$ cat src/rtl/pipe_hazard_ctrl_if.sv
// ---------------------------------------------------------------------------
// pipe_hazard_ctrl_if
//   Bundles the hazard-relevant fields of the ID/EX stages together with the
//   stall/flush controls and performance counters returned by the hazard
//   controller.
//
//   master : pipeline datapath side (drives instruction fields, consumes controls)
//   slave  : hazard controller side (consumes fields, drives controls)
//
//   opcodeD       opcode held in IF/ID
//   rsD, rtD      source register fields of the instruction in ID
//   memreadE      instruction in EX is a load
//   rtE           destination register of the load in EX
//   branch_takenE branch in EX resolved taken this cycle
//   stallF        hold PC
//   stallD        hold IF/ID
//   refresh1      flush IF/ID (bubble)
//   refresh       flush ID/EX (bubble)
//   halted        pipeline drained and frozen (registered)
//   stall_cnt     saturating count of load-use stall cycles
//   flush_cnt     saturating count of branch/jump flush cycles
// ---------------------------------------------------------------------------
interface pipe_hazard_ctrl_if #(
  parameter int CNT_W = 16
);
  logic [5:0]       opcodeD;
  logic [4:0]       rsD;
  logic [4:0]       rtD;
  logic             memreadE;
  logic [4:0]       rtE;
  logic             branch_takenE;
  logic             stallF;
  logic             stallD;
  logic             refresh1;
  logic             refresh;
  logic             halted;
  logic [CNT_W-1:0] stall_cnt;
  logic [CNT_W-1:0] flush_cnt;

  modport master (
    output opcodeD, rsD, rtD, memreadE, rtE, branch_takenE,
    input  stallF, stallD, refresh1, refresh, halted, stall_cnt, flush_cnt
  );

  modport slave (
    input  opcodeD, rsD, rtD, memreadE, rtE, branch_takenE,
    output stallF, stallD, refresh1, refresh, halted, stall_cnt, flush_cnt
  );
endinterface

$ cat src/rtl/pipe_hazard_ctrl.sv
// ---------------------------------------------------------------------------
// pipe_hazard_ctrl
//   Hazard and sequencing controller for a 5-stage pipeline.
//   - Load-use hazards stall PC and IF/ID for one cycle and bubble ID/EX.
//   - Taken branches (resolved in EX) flush IF/ID and ID/EX.
//   - Jumps (resolved in ID) squash the fall-through fetch in IF/ID.
//   - A HALT opcode in ID drains the pipeline for DRAIN_CYCLES bubble cycles,
//     then freezes fetch permanently (until reset) and raises halted.
//   - Saturating counters of stall cycles and flush cycles.
//
// Parameters
//   HALT_OP      opcode that starts the halt/drain sequence
//   DRAIN_CYCLES bubble cycles after HALT leaves ID (>= 1)
//   CNT_W        counter width (must match the interface CNT_W)
//
// Ports
//   clk    system clock, all state on posedge
//   reset  synchronous, active-high; forces RUN and zeroes all controls
//   bus    pipe_hazard_ctrl_if.slave (see interface file for signal list)
//
// stallF/stallD/refresh1/refresh are combinational from state and inputs;
// halted, stall_cnt and flush_cnt are registered.
// ---------------------------------------------------------------------------
module pipe_hazard_ctrl #(
  parameter logic [5:0] HALT_OP      = 6'h3F,
  parameter int         DRAIN_CYCLES = 4,
  parameter int         CNT_W        = 16
) (
  input  logic             clk,
  input  logic             reset,
  pipe_hazard_ctrl_if.slave bus
);

  localparam int DRAIN_W = $clog2(DRAIN_CYCLES + 1);

  localparam logic [1:0] ST_RUN    = 2'd0;
  localparam logic [1:0] ST_DRAIN  = 2'd1;
  localparam logic [1:0] ST_HALTED = 2'd2;

  localparam logic [5:0] OP_J   = 6'h02;
  localparam logic [5:0] OP_JAL = 6'h03;

  // Saturating increment: holds at all-ones instead of wrapping.
  function automatic logic [CNT_W-1:0] sat_inc(input logic [CNT_W-1:0] v);
    return (&v) ? v : v + CNT_W'(1);
  endfunction

  logic [1:0]         state_q;
  logic [1:0]         state_nxt;
  logic [DRAIN_W-1:0] drain_q;
  logic [DRAIN_W-1:0] drain_nxt;
  logic               halted_q;
  logic [CNT_W-1:0]   stall_cnt_q;
  logic [CNT_W-1:0]   flush_cnt_q;

  logic lu;
  logic jmp;
  logic halt_req;

  logic stall_f;
  logic stall_d;
  logic flush_d;
  logic flush_e;
  logic inc_stall;
  logic inc_flush;

  // Hazard detection on the current ID/EX contents. A load into r0 never
  // creates a dependency since r0 is hardwired to zero.
  always_comb begin
    lu       = bus.memreadE && (bus.rtE != 5'd0) &&
               ((bus.rtE == bus.rsD) || (bus.rtE == bus.rtD));
    jmp      = (bus.opcodeD == OP_J) || (bus.opcodeD == OP_JAL);
    halt_req = (bus.opcodeD == HALT_OP);
  end

  // Control decode and next-state. Everything is forced to zero while
  // reset is asserted so the pipeline sees no stall/flush during reset.
  always_comb begin
    stall_f   = 1'b0;
    stall_d   = 1'b0;
    flush_d   = 1'b0;
    flush_e   = 1'b0;
    inc_stall = 1'b0;
    inc_flush = 1'b0;
    state_nxt = state_q;
    drain_nxt = drain_q;

    if (!reset) begin
      case (state_q)
        ST_RUN: begin
          if (bus.branch_takenE) begin
            // Wrong-path instructions in IF/ID and ID/EX are discarded;
            // whatever hazard they carried no longer matters.
            flush_d   = 1'b1;
            flush_e   = 1'b1;
            inc_flush = 1'b1;
          end else if (lu) begin
            // Hold the consumer in ID one cycle; a jump sitting in ID is
            // held too and gets its flush on the following cycle.
            stall_f   = 1'b1;
            stall_d   = 1'b1;
            flush_e   = 1'b1;
            inc_stall = 1'b1;
          end else if (jmp) begin
            flush_d   = 1'b1;
            inc_flush = 1'b1;
          end else if (halt_req) begin
            state_nxt = ST_DRAIN;
            drain_nxt = DRAIN_W'(DRAIN_CYCLES);
          end
        end

        ST_DRAIN: begin
          // Freeze fetch and feed bubbles while older work retires.
          stall_f   = 1'b1;
          flush_d   = 1'b1;
          drain_nxt = drain_q - DRAIN_W'(1);
          if (drain_q <= DRAIN_W'(1)) begin
            state_nxt = ST_HALTED;
          end
        end

        ST_HALTED: begin
          stall_f = 1'b1;
          stall_d = 1'b1;
          flush_e = 1'b1;
        end

        default: begin
          state_nxt = ST_RUN;
          drain_nxt = '0;
        end
      endcase
    end
  end

  // Registered state, halt flag and performance counters.
  always_ff @(posedge clk) begin
    if (reset) begin
      state_q     <= ST_RUN;
      drain_q     <= '0;
      halted_q    <= 1'b0;
      stall_cnt_q <= '0;
      flush_cnt_q <= '0;
    end else begin
      state_q  <= state_nxt;
      drain_q  <= drain_nxt;
      halted_q <= (state_nxt == ST_HALTED);
      if (inc_stall) begin
        stall_cnt_q <= sat_inc(stall_cnt_q);
      end
      if (inc_flush) begin
        flush_cnt_q <= sat_inc(flush_cnt_q);
      end
    end
  end

  assign bus.stallF    = stall_f;
  assign bus.stallD    = stall_d;
  assign bus.refresh1  = flush_d;
  assign bus.refresh   = flush_e;
  assign bus.halted    = halted_q;
  assign bus.stall_cnt = stall_cnt_q;
  assign bus.flush_cnt = flush_cnt_q;

endmodule

$ cat src/flat_wrapper.sv
// flat-port wrapper written by rule: the top's interface ports become plain ports
module pipe_hazard_ctrl_flat 
#(
  parameter logic [5:0] HALT_OP      = 6'h3F,
  parameter int         DRAIN_CYCLES = 4,
  parameter int         CNT_W        = 16
)
  (clk, reset, bus_opcodeD, bus_rsD, bus_rtD, bus_memreadE, bus_rtE, bus_branch_takenE, bus_stallF, bus_stallD, bus_refresh1, bus_refresh, bus_halted, bus_stall_cnt, bus_flush_cnt);
  pipe_hazard_ctrl_if #(.CNT_W(CNT_W)) bus_i ();
  input  logic clk;
  input  logic reset;
  input wire logic [$bits(bus_i.opcodeD)-1:0] bus_opcodeD;
  input wire logic [$bits(bus_i.rsD)-1:0] bus_rsD;
  input wire logic [$bits(bus_i.rtD)-1:0] bus_rtD;
  input wire logic [$bits(bus_i.memreadE)-1:0] bus_memreadE;
  input wire logic [$bits(bus_i.rtE)-1:0] bus_rtE;
  input wire logic [$bits(bus_i.branch_takenE)-1:0] bus_branch_takenE;
  output wire logic [$bits(bus_i.stallF)-1:0] bus_stallF;
  output wire logic [$bits(bus_i.stallD)-1:0] bus_stallD;
  output wire logic [$bits(bus_i.refresh1)-1:0] bus_refresh1;
  output wire logic [$bits(bus_i.refresh)-1:0] bus_refresh;
  output wire logic [$bits(bus_i.halted)-1:0] bus_halted;
  output wire logic [$bits(bus_i.stall_cnt)-1:0] bus_stall_cnt;
  output wire logic [$bits(bus_i.flush_cnt)-1:0] bus_flush_cnt;
  assign bus_i.opcodeD = bus_opcodeD;
  assign bus_i.rsD = bus_rsD;
  assign bus_i.rtD = bus_rtD;
  assign bus_i.memreadE = bus_memreadE;
  assign bus_i.rtE = bus_rtE;
  assign bus_i.branch_takenE = bus_branch_takenE;
  assign bus_stallF = bus_i.stallF;
  assign bus_stallD = bus_i.stallD;
  assign bus_refresh1 = bus_i.refresh1;
  assign bus_refresh = bus_i.refresh;
  assign bus_halted = bus_i.halted;
  assign bus_stall_cnt = bus_i.stall_cnt;
  assign bus_flush_cnt = bus_i.flush_cnt;
  pipe_hazard_ctrl #(.HALT_OP(HALT_OP), .DRAIN_CYCLES(DRAIN_CYCLES), .CNT_W(CNT_W)) u_core (.clk(clk), .reset(reset), .bus(bus_i));
endmodule
$ cat config.mk
export PLATFORM = ihp-sg13g2
export DESIGN_NAME = pipe_hazard_ctrl_flat
export DESIGN_NICKNAME = d
export VERILOG_FILES = /design/src/rtl/pipe_hazard_ctrl_if.sv /design/src/rtl/pipe_hazard_ctrl.sv /design/src/flat_wrapper.sv
export SDC_FILE = /design/constraint.sdc
export NUM_CORES = 1
export LEC_CHECK = 0
export BUFFER_PORTS_ARGS = -buffer_cell sg13g2_buf_2
export CAP_MARGIN = 20
export CORE_MARGIN = 22
export CORE_UTILIZATION = 45
export CTS_CLUSTER_DIAMETER = 120
export DETAILED_ROUTE_END_ITERATION = 8
export GPL_TIMING_DRIVEN = 0
export PLACE_DENSITY_LB_ADDON = 0.25
export SYNTH_ARGS = -nofsm -noshare
export SYNTH_HDL_FRONTEND = slang
export SYNTH_SLANG_ARGS = --single-unit
$ cat constraint.sdc
create_clock -name clk -period 1.5 [get_ports clk]
set_input_delay 0.3 -clock clk [delete_from_list [all_inputs] [get_ports clk]]
set_output_delay 0.3 -clock clk [all_outputs]
set_load 0.005 [all_outputs]
==> flow_summary.yaml, run 1 <==
die:
  ios: 62
  fp.dieH_um: 141.3
  placementRows: 25
  dieArea_um2: 19970
  fp.dieW_um: 141.3
  fp.coreArea_um2: 9163
  initial_core_util_pct: 46.50
  n_tap_cell: 0
logic_synthesis:
  ys_warn_count: 1
  synth_top_area_share_pct: 43.70
  yosysTopAreaCell: "dfrbpq_1"
  seq_area_frac_synth_pct: 43.70
  avgSynthCellArea_um2: 15.84
  syn_inst: 269
  ys_ff_latch: 38
  netlist_area_um2: 4260
  yosys-top-cells-area: "dfrbpq_1, a21oi_1, o21ai_1"
  synth.distinct_cells: 33
setup_path:
  r2r-start: "u_core.bus.flush_cnt[3]$_SDFFE_PP0P_"
  cp-endpoint: "bus_refresh1"
  end_kind: "output pin"
  crit_type: "in2out"
  worstSetupPathDepth: 9
  path_max_fanout: 5
  rrSetupSlack_ps: 90
  crit_required_ps: 1200
  cp_top_family: "simple AND/OR/NAND/NOR gates"
  cp_slowest_cell: "nor3_2"
  path_cells: "buf_2 > xor2_1 > nor3_2 > a22oi_1 > buf_4 > nor2_1 > nand3b_1 > a21oi_1 > buf_2"
  r2r_end: "u_core.bus.flush_cnt[4]$_SDFFE_PP0P_"
  cp_common_cell: "buf_2"
  cpPeakStageDelay_ps: 130
  worstSetupStartpointType: "primary input"
  ff2ff_path_depth: 9
  worstSetupStartpoint: "bus_rtE[0]"
  arrival_ps: 1170
  worstPathBufferInverterCount: 3
finish:
  layout-drive-gt1-share_pct: 25.23
  syn_to_final_growth_pct: 33.94
  regArea_um2: 1882
  n_antenna_cell: 0
  multi_input_comb_area_um2: 2206
  fin_nets: 453
  mostFrequentLayoutCell: "buf_2"
  fillerInstances: 515
  final_area_um2: 5706
  fin_util_pct: 62.28
  final_cell_mix: "buf_2, buf_1, tiehi"
timing:
  setup_tns_ps: 0
  max_clock_freq_ghz: 0.6783
  finalSetupViolCount: 0
  hold_viol: 0
  timing.final.crit_share_pct: 98.28
  drv_fanout: 0
  finalMaxSlewViolations: 0
  relSlewSlack_pct: 89.82
  skew_ps: 7.807
  worst_pin_slew_ps: 255.2
  fin_crit_ps: 1474
route:
  drt_iter0_drc: 176
  ant_nets: 0
  vias_per_cell: 5.603
  drt-total-wl_mm: 9.822
  drcViolationCount: 0
  dr.pass1.iters: 4
  vias: 2398
  wire_per_inst_um: 22.95
clock_tree:
  root_buffer: "buf_4"
  clock_latency_ps: 230
  clk_path_buf_depth: 2
  cts_max_level: 3
  cts_sinks: 38
  path_clk_slew_ps: 40
  cts_tree: "done"
  cts_inserted_buffers: 9
power_and_ir_drop:
  ir_drop_uv: 3137
  power_density_nw_per_um2: 349.6
  p_leak_nw: 240.5
global_routing:
  globalRouteTotalUtil_pct: 6.510
  grt_max_degree: 9
  grt_pass1_wl_mm: 14.59
  grt_pass1_vias: 2336
  grt_antenna_before_repair: 0
  globalRouteOverflowTotal: 0
placement:
  portBuffers: 60
  place_congestion: 0.5686
  hpwlAfterDp_mm: 7.119
  placed_area_um2: 5153
run:
  max-cap-violations: 0
worst_hold_path:
  min_path_type: "reg2reg"
run_status:
  status: "completed"
[worst register-to-register path, stage delays in order, from the launching register on]
cell and delay, ps:
dfrbpq_2 200, nand4_1 150, buf_1 110, nor4_2 160, nand3_1 120, o21ai_1 100, buf_2 140, buf_1 90
o21ai_1 110, a21oi_2 100
[cell usage after synthesis]
cell,count
a21o_1,4
a21oi_1,26
a221oi_1,3
a22oi_1,1
and2_1,2
and3_1,4
and4_1,7
buf_1,6
buf_2,5
buf_4,2
buf_8,1
dfrbpq_1,38
inv_1,11
mux2_1,7
nand2_1,13
nand2b_1,4
nand3_1,17
nand3b_1,3
nand4_1,8
nor2_1,24
nor2_2,1
nor2b_1,10
nor3_1,6
nor3_2,6
nor4_1,3
nor4_2,3
o21ai_1,21
or2_1,3
or3_1,13
or4_1,2
tiehi,1
xnor2_1,4
xor2_1,10
[power by group]
group	switching (mW)	internal, mW	total [mW]
Sequential	0.00212	1.38	1.38
Combinational	0.0853	0.0678	0.153
Clock	0.240	0.224	0.464
Total	0.328	1.67	2.00
[worst min-delay path by stage]
stage	end	slack [ps]	cells after the start	start
3_5_place_dp	u_core.bus.stall_cnt[1]$_SDFFE_PP0P_	300	2	u_core.bus.stall_cnt[0]$_SDFFE_PP0P_
2_1_floorplan	u_core.bus.stall_cnt[15]$_SDFFE_PP0P_	300	2	u_core.bus.stall_cnt[15]$_SDFFE_PP0P_
5_1_grt	u_core.bus.stall_cnt[1]$_SDFFE_PP0P_	350	2	u_core.bus.stall_cnt[0]$_SDFFE_PP0P_
6_report	u_core.bus.stall_cnt[1]$_SDFFE_PP0P_	310	2	u_core.bus.stall_cnt[0]$_SDFFE_PP0P_
4_1_cts	u_core.bus.stall_cnt[1]$_SDFFE_PP0P_	320	2	u_core.bus.stall_cnt[0]$_SDFFE_PP0P_
3_3_place_gp	u_core.bus.stall_cnt[15]$_SDFFE_PP0P_	320	2	u_core.bus.stall_cnt[15]$_SDFFE_PP0P_
[sequential cells by signal (all words and copies together), names as in the netlist]
register,cells
u_core.bus.flush_cnt,16
u_core.bus.halted,1
u_core.bus.stall_cnt,16
u_core.drain_q,3
u_core.state_q,2
[timing repair]
action / 4_1_cts / 5_1_grt
endpoints found under the setup margin: 20 / 27
hold buffers: 0 / 0
resized for setup: 9 / 23
pin swaps: 7 / 23
setup buffers: 22 / 21
[through the flow]
stage / hold WS, ps / total power, mW / setup slack [ps] / cells
4_1_cts: 319.3 / 1.989 / 0.1710 / 410
2_1_floorplan: 298.0 / 1.466 / 133.4 / 306
6_report: 310.6 / 1.995 / 25.76 / 428
5_1_grt: 349.0 / 2.061 / -28.27 / 428
3_5_place_dp: 301.1 / 1.522 / -251.9 / 377
3_3_place_gp: 315.6 / 1.515 / -88.69 / 366
[logic make-up after synthesis]
logic type / count (synthesis) / synth area share, %
multiplexers: 7 / 2.981
buffers and inverters: 25 / 4.727
AND/OR/NAND/NOR: 129 / 31.18
other: 1 / 0.1704
XOR/XNOR: 14 / 4.770
AO/OA/AOI/OAI: 55 / 12.48
flip-flops: 38 / 43.70
[final cells by class]
cell class                      instances  area share [%]
Tie cell                               38           4.833
Inverter                               11           1.049
Multi-Input combinational cell        205           38.66
Clock buffer                            9           2.289
Sequential cell                        38           32.97
Timing Repair Buffer                  112           17.74
Buffer                                 13           2.258
Clock inverter                          2          0.1908
[routing by layer]
metal	global-route usage, %	routed length [um]
Metal2	16.15	5032
Metal3	10.46	4377
Metal4	0.1418	412
Metal5	0	0
No activity file was read; power rests on OpenSTA's default activity.
==> run 2: changes to the inputs <==
- CORE_ASPECT_RATIO: default -> 1.75
==> run 2 against run 1 <==
Compared with the run above:
- critical path depth rose by 5
- critical endpoint is now u_core.bus.stall_cnt[9]$_SDFFE_PP0P_
- sequential cell count did not move
- design area fell by 0.54%
- sequential power barely moved
- fmax fell by 1.3%
- clock-buffer cell count did not move
- total power fell by 0.21%
- wire length rose by 2.5%
- final cell count fell by 1.6%
- worst setup slack got worse by 19 ps
- via count fell by 0.67%
==> flow_summary.yaml, run 2 (synthesized netlist as in run 1, its figures left out) <==
finish:
  fillerInstances: 496
  final_cell_mix: "buf_2, buf_1, tiehi"
  fin_nets: 446
  layout-drive-gt1-share_pct: 25.42
  regArea_um2: 1874
  mostFrequentLayoutCell: "buf_2"
  n_antenna_cell: 0
  multi_input_comb_area_um2: 2215
  fin_util_pct: 61.95
  syn_to_final_growth_pct: 33.22
power_and_ir_drop:
  ir_drop_uv: 2619
  fin_total_pwr_mw: 1.991
  p_leak_nw: 245.1
  power_density_nw_per_um2: 350.8
die:
  placementRows: 33
  n_tap_cell: 0
  dieArea_um2: 20300
  fp.coreArea_um2: 9161
  ios: 62
  initial_core_util_pct: 46.50
  fp.dieH_um: 172.7
  fp.dieW_um: 117.6
timing:
  hold_viol: 0
  finalMaxSlewViolations: 0
  timing.final.crit_share_pct: 99.55
  worst_pin_slew_ps: 237.0
  setup_tns_ps: 0
  relSlewSlack_pct: 90.55
  skew_ps: 5.389
  finalSetupViolCount: 0
  drv_fanout: 0
  max_clock_freq_ghz: 0.6697
  fin_crit_ps: 1493
  rsz0062_at_grt: "yes"
global_routing:
  grt_max_degree: 9
  grt_pass1_vias: 2278
  globalRouteTotalUtil_pct: 7.020
  grt_pass1_wl_mm: 15.21
  grt.busiest_layer: "Metal2"
  use_metal2_pct: 21.99
  use_metal4_pct: 0.04860
  grt_antenna_before_repair: 0
  globalRouteOverflowTotal: 0
  grt_util_metal3_pct: 8.122
setup_path:
  arrival_ps: 1600
  path_max_fanout: 5
  cpPeakStageDelay_ps: 140
  cp_slowest_cell: "nor3_2"
  cp_top_family: "buffers and inverters"
  worstSetupStartpointType: "primary input"
  end_kind: "register"
  worstPathBufferInverterCount: 8
  cp_common_cell: "buf_1"
  crit_required_ps: 1610
  crit_type: "in2reg"
  path_cells: "buf_2 > xor2_1 > nor3_2 > a22oi_1 > buf_4 > nor3_2 > buf_1 > buf_1 > buf_1 > buf_1 > buf_1 > buf_1 > nand3_1 > mux2_1"
placement:
  portBuffers: 60
  hpwlAfterDp_mm: 7.676
  place_congestion: 0.5224
clock_tree:
  cts_max_level: 3
  clk_path_buf_depth: 2
  cts_inserted_buffers: 9
  root_buffer: "buf_4"
  clock_latency_ps: 230
  path_clk_slew_ps: 40
  cts_sinks: 38
  cts_tree: "done"
run_status:
  status: "completed"
route:
  vias_per_cell: 5.658
  drt-total-wl_mm: 10.06
  wire_per_inst_um: 23.90
  drt_iter0_drc: 112
  vias: 2382
  drcViolationCount: 0
  ant_nets: 0
  dr.pass1.iters: 4
run:
  max-cap-violations: 0
worst_hold_path:
  min_path_type: "reg2reg"
## run 2: cell types whose count changed in the layout (fill, tap and decap cells not counted), moves of 4 or more
cell	before	now
buf_1	50	42
dfrbpq_1	27	31
dfrbpq_2	11	7
buf_8	2	6
## run 2: final timing paths
check / cells after the start / endpoint / from / slack (ps)
setup / recovery: 14 / u_core.bus.stall_cnt[9]$_SDFFE_PP0P_ / bus_rtE[0] / 7
hold / removal: 2 / u_core.bus.stall_cnt[15]$_SDFFE_PP0P_ / u_core.bus.stall_cnt[15]$_SDFFE_PP0P_ / 330
setup reg to reg: 11 / u_core.bus.stall_cnt[9]$_SDFFE_PP0P_ / u_core.state_q[1]$_SDFF_PP0_ / 60
hold reg to reg: 2 / u_core.bus.stall_cnt[15]$_SDFFE_PP0P_ / u_core.bus.stall_cnt[15]$_SDFFE_PP0P_ / 330
## run 2: repair_timing
action,4_1_cts,5_1_grt
hold buffers,0,0
setup buffers,16,22
setup endpoints to repair,19,26
gates resized for setup,11,21
pin swaps,9,22
## run 2: layer usage
| layer | routed length (um) | vias up |
|---|---|---|
| Metal5 | 0 | - |
| Metal4 | 387 | 0 |
| Metal3 | 3406 | 70 |
| Metal2 | 6269 | 1058 |
| Metal1 | - | 1254 |
## run 2: worst reg2reg max path, stage delays in order (launching register included)
cell,delay (ps)
dfrbpq_2,200
buf_8,90
or4_1,240
nor3_2,140
buf_1,110
buf_1,80
buf_1,70
buf_1,60
buf_1,60
buf_1,60
nand3_1,80
mux2_1,140
## run 2: stage by stage
stage | worst slack, ps | instances | instance area [um2] | hold slack, ps
floorplan | 133.4 | 306 | 4529 | 298.0
global placement | -102.9 | 366 | 5073 | 313.9
detailed placement | -237.1 | 377 | 5153 | 315.5
CTS | 5.501 | 403 | 5443 | 335.4
global route | -29.64 | 421 | 5675 | 359.6
finish | 6.710 | 421 | 5675 | 328.6
## run 2: area by class of cell
class                           instances  area share (%)
Multi-Input combinational cell        205           39.03
Sequential cell                        38           33.02
Timing Repair Buffer                  107           17.68
Tie cell                               38           4.859
Clock buffer                            9           2.302
Buffer                                 11           1.854
Inverter                               11           1.055
Clock inverter                          2          0.1918
## run 2: power by group
| part | internal [mW] | switching, mW | total, mW |
|---|---|---|---|
| clock network | 0.224 | 0.232 | 0.456 |
| registers | 1.37 | 0.00328 | 1.38 |
| logic | 0.0712 | 0.0858 | 0.157 |
==> run 3: changes to the inputs <==
- BUFFER_PORTS_ARGS: -buffer_cell sg13g2_buf_2 -> -buffer_cell sg13g2_buf_4
==> run 3 against run 2 <==
Compared with the run above:
- total power increased by 1.7%
- sequential power barely moved
- clock skew fell by 1.6 ps
==> flow_summary.yaml, run 3 (synthesized netlist as in run 1, its figures left out) <==
run_status:
  status: "completed"
finish:
  final_cell_mix: "buf_4, buf_1, tiehi"
  mostFrequentLayoutCell: "buf_4"
  final_area_um2: 6113
  layout-drive-gt1-share_pct: 25.00
  fillerInstances: 476
  n_antenna_cell: 0
  finalNonFillerCells: 424
  syn_to_final_growth_pct: 43.48
  fin_nets: 449
run:
  max-cap-violations: 0
setup_path:
  cp_slowest_cell: "mux2_1"
  end_kind: "register"
  r2r_end: "u_core.bus.flush_cnt[10]$_SDFFE_PP0P_"
  arrival_ps: 1600
  crit_required_ps: 1610
  r2r-start: "u_core.state_q[1]$_SDFF_PP0_"
  cp_common_cell: "buf_1"
  path_max_fanout: 5
  rrSetupSlack_ps: 40
  path_cells: "buf_4 > xor2_1 > nor3_2 > a22oi_1 > buf_4 > nor3_2 > buf_1 > buf_1 > buf_1 > buf_1 > buf_1 > buf_1 > nand3_1 > mux2_1"
  cpPeakStageDelay_ps: 140
  crit_type: "in2reg"
  worstSetupStartpointType: "primary input"
  ff2ff_path_depth: 10
die:
  initial_core_util_pct: 46.50
  ios: 62
  fp.dieH_um: 172.7
  n_tap_cell: 0
  fp.dieW_um: 117.6
  placementRows: 33
  fp.coreArea_um2: 9161
  dieArea_um2: 20300
global_routing:
  grt_pass1_wl_mm: 15.26
  globalRouteOverflowTotal: 0
  globalRouteTotalUtil_pct: 7.015
  grt_antenna_before_repair: 0
  grt_pass1_vias: 2236
  grt_max_degree: 9
worst_hold_path:
  min_delay_worst_endpoint: "u_core.bus.stall_cnt[15]$_SDFFE_PP0P_"
  min_path_type: "reg2reg"
  hold_depth: 2
  hp-start: "u_core.bus.stall_cnt[15]$_SDFFE_PP0P_"
power_and_ir_drop:
  p_leak_nw: 225.5
  ir_drop_uv: 3644
  fin_total_pwr_mw: 2.026
  power_density_nw_per_um2: 331.4
timing:
  relSlewSlack_pct: 90.88
  skew_ps: 3.839
  max_clock_freq_ghz: 0.6710
  drv_fanout: 0
  worst_pin_slew_ps: 228.8
  finalSetupViolCount: 0
  timing.final.crit_share_pct: 99.35
  setup_tns_ps: 0
  finalMaxSlewViolations: 0
  rsz0062_at_grt: "yes"
  hold_viol: 0
  setup_slack_ps: 9.723
  fin_crit_ps: 1490
route:
  drcViolationCount: 0
  ant_nets: 0
  vias_per_cell: 5.698
  dr.pass1.iters: 4
  vias: 2416
  metal2_length_mm: 6.396
  wl_metal3_mm: 3.514
  wl_metal4_um: 344
  wire_per_inst_um: 24.19
  drt-total-wl_mm: 10.26
  drt_iter0_drc: 128
placement:
  post-place-ws_ps: -232.2
  portBuffers: 60
  hpwlAfterDp_mm: 7.688
  dp_cells: 377
  placed_area_um2: 5479
  place_congestion: 0.5233
clock_tree:
  cts_sinks: 38
  cts_max_level: 3
  cts_tree: "done"
  root_buffer: "buf_4"
  clock_latency_ps: 220
  path_clk_slew_ps: 40
  clk_path_buf_depth: 2
  cts_inserted_buffers: 9
[run 3: changes by cell type in the layout (fill, tap and decap cells not counted), moves of 2 or more]
cell,delta
buf_2,-58
buf_4,+57
buf_16,+3
dfrbpq_1,+2
dfrbpq_2,-2
[run 3: worst max-delay path by stage]
stage,startpoint,end,slack [ps],depth (start not counted)
6_report,bus_rtE[0],u_core.bus.stall_cnt[9]$_SDFFE_PP0P_,10,14
2_1_floorplan,bus_rtE[0],u_core.bus.flush_cnt[11]$_SDFFE_PP0P_,130,8
3_5_place_dp,bus_rtE[0],u_core.bus.flush_cnt[11]$_SDFFE_PP0P_,-230,10
5_1_grt,u_core.state_q[1]$_SDFF_PP0_,u_core.bus.flush_cnt[5]$_SDFFE_PP0P_,-50,11
3_3_place_gp,bus_rtE[0],bus_stallF,-90,9
4_1_cts,u_core.state_q[1]$_SDFF_PP0_,bus_stallF,-3,7
[run 3: what timing repair did]
| action | CTS | global route |
|---|---|---|
| hold buffers | 0 | 0 |
| pin swaps | 7 | 21 |
| resized for setup | 13 | 25 |
| setup buffers | 19 | 21 |
| setup endpoints to repair | 20 | 28 |
[run 3: worst max-delay path, delay by kind of cell]
kind | cells | cell delay (ps)
AO/OA/AOI/OAI | 1 | 100
XOR/XNOR | 1 | 110
buffers and inverters | 8 | 620
multiplexers | 1 | 140
AND/OR/NAND/NOR | 3 | 330
[run 3: layout make-up]
cell class                      instances  area [um2]  area share, %
Tie cell                               38       275.8          4.512
Clock inverter                          2       10.89         0.1781
Multi-Input combinational cell        205        2212          36.18
Inverter                               11       59.88         0.9795
Sequential cell                        38        1871          30.60
Clock buffer                            9       130.6          2.137
Timing Repair Buffer                  109        1424          23.30
Buffer                                 12       128.8          2.107
[run 3: layer usage]
| layer | up-vias | part of all wire, % | track usage, % |
|---|---|---|---|
| Metal3 | 74 | 34 | 8.245 |
| Metal5 | - | 0 | 0 |
| Metal2 | 1083 | 62 | 21.60 |
| Metal4 | 0 | 3.4 | 0.2430 |
| Metal1 | 1259 | - | - |
[run 3: power by group]
part	internal, mW	switching, mW
clock network	0.224	0.238
logic	0.0973	0.0886
registers	1.37	0.00370
total	1.70	0.330
[run 3: through the flow]
stage | hold WS (ps) | utilization (%)
global route | 369.2 | 66.73
CTS | 339.2 | 63.76
detailed placement | 328.4 | 59.81
finish | 337.2 | 66.73
floorplan | 298.0 | -
global placement | 317.9 | 58.94
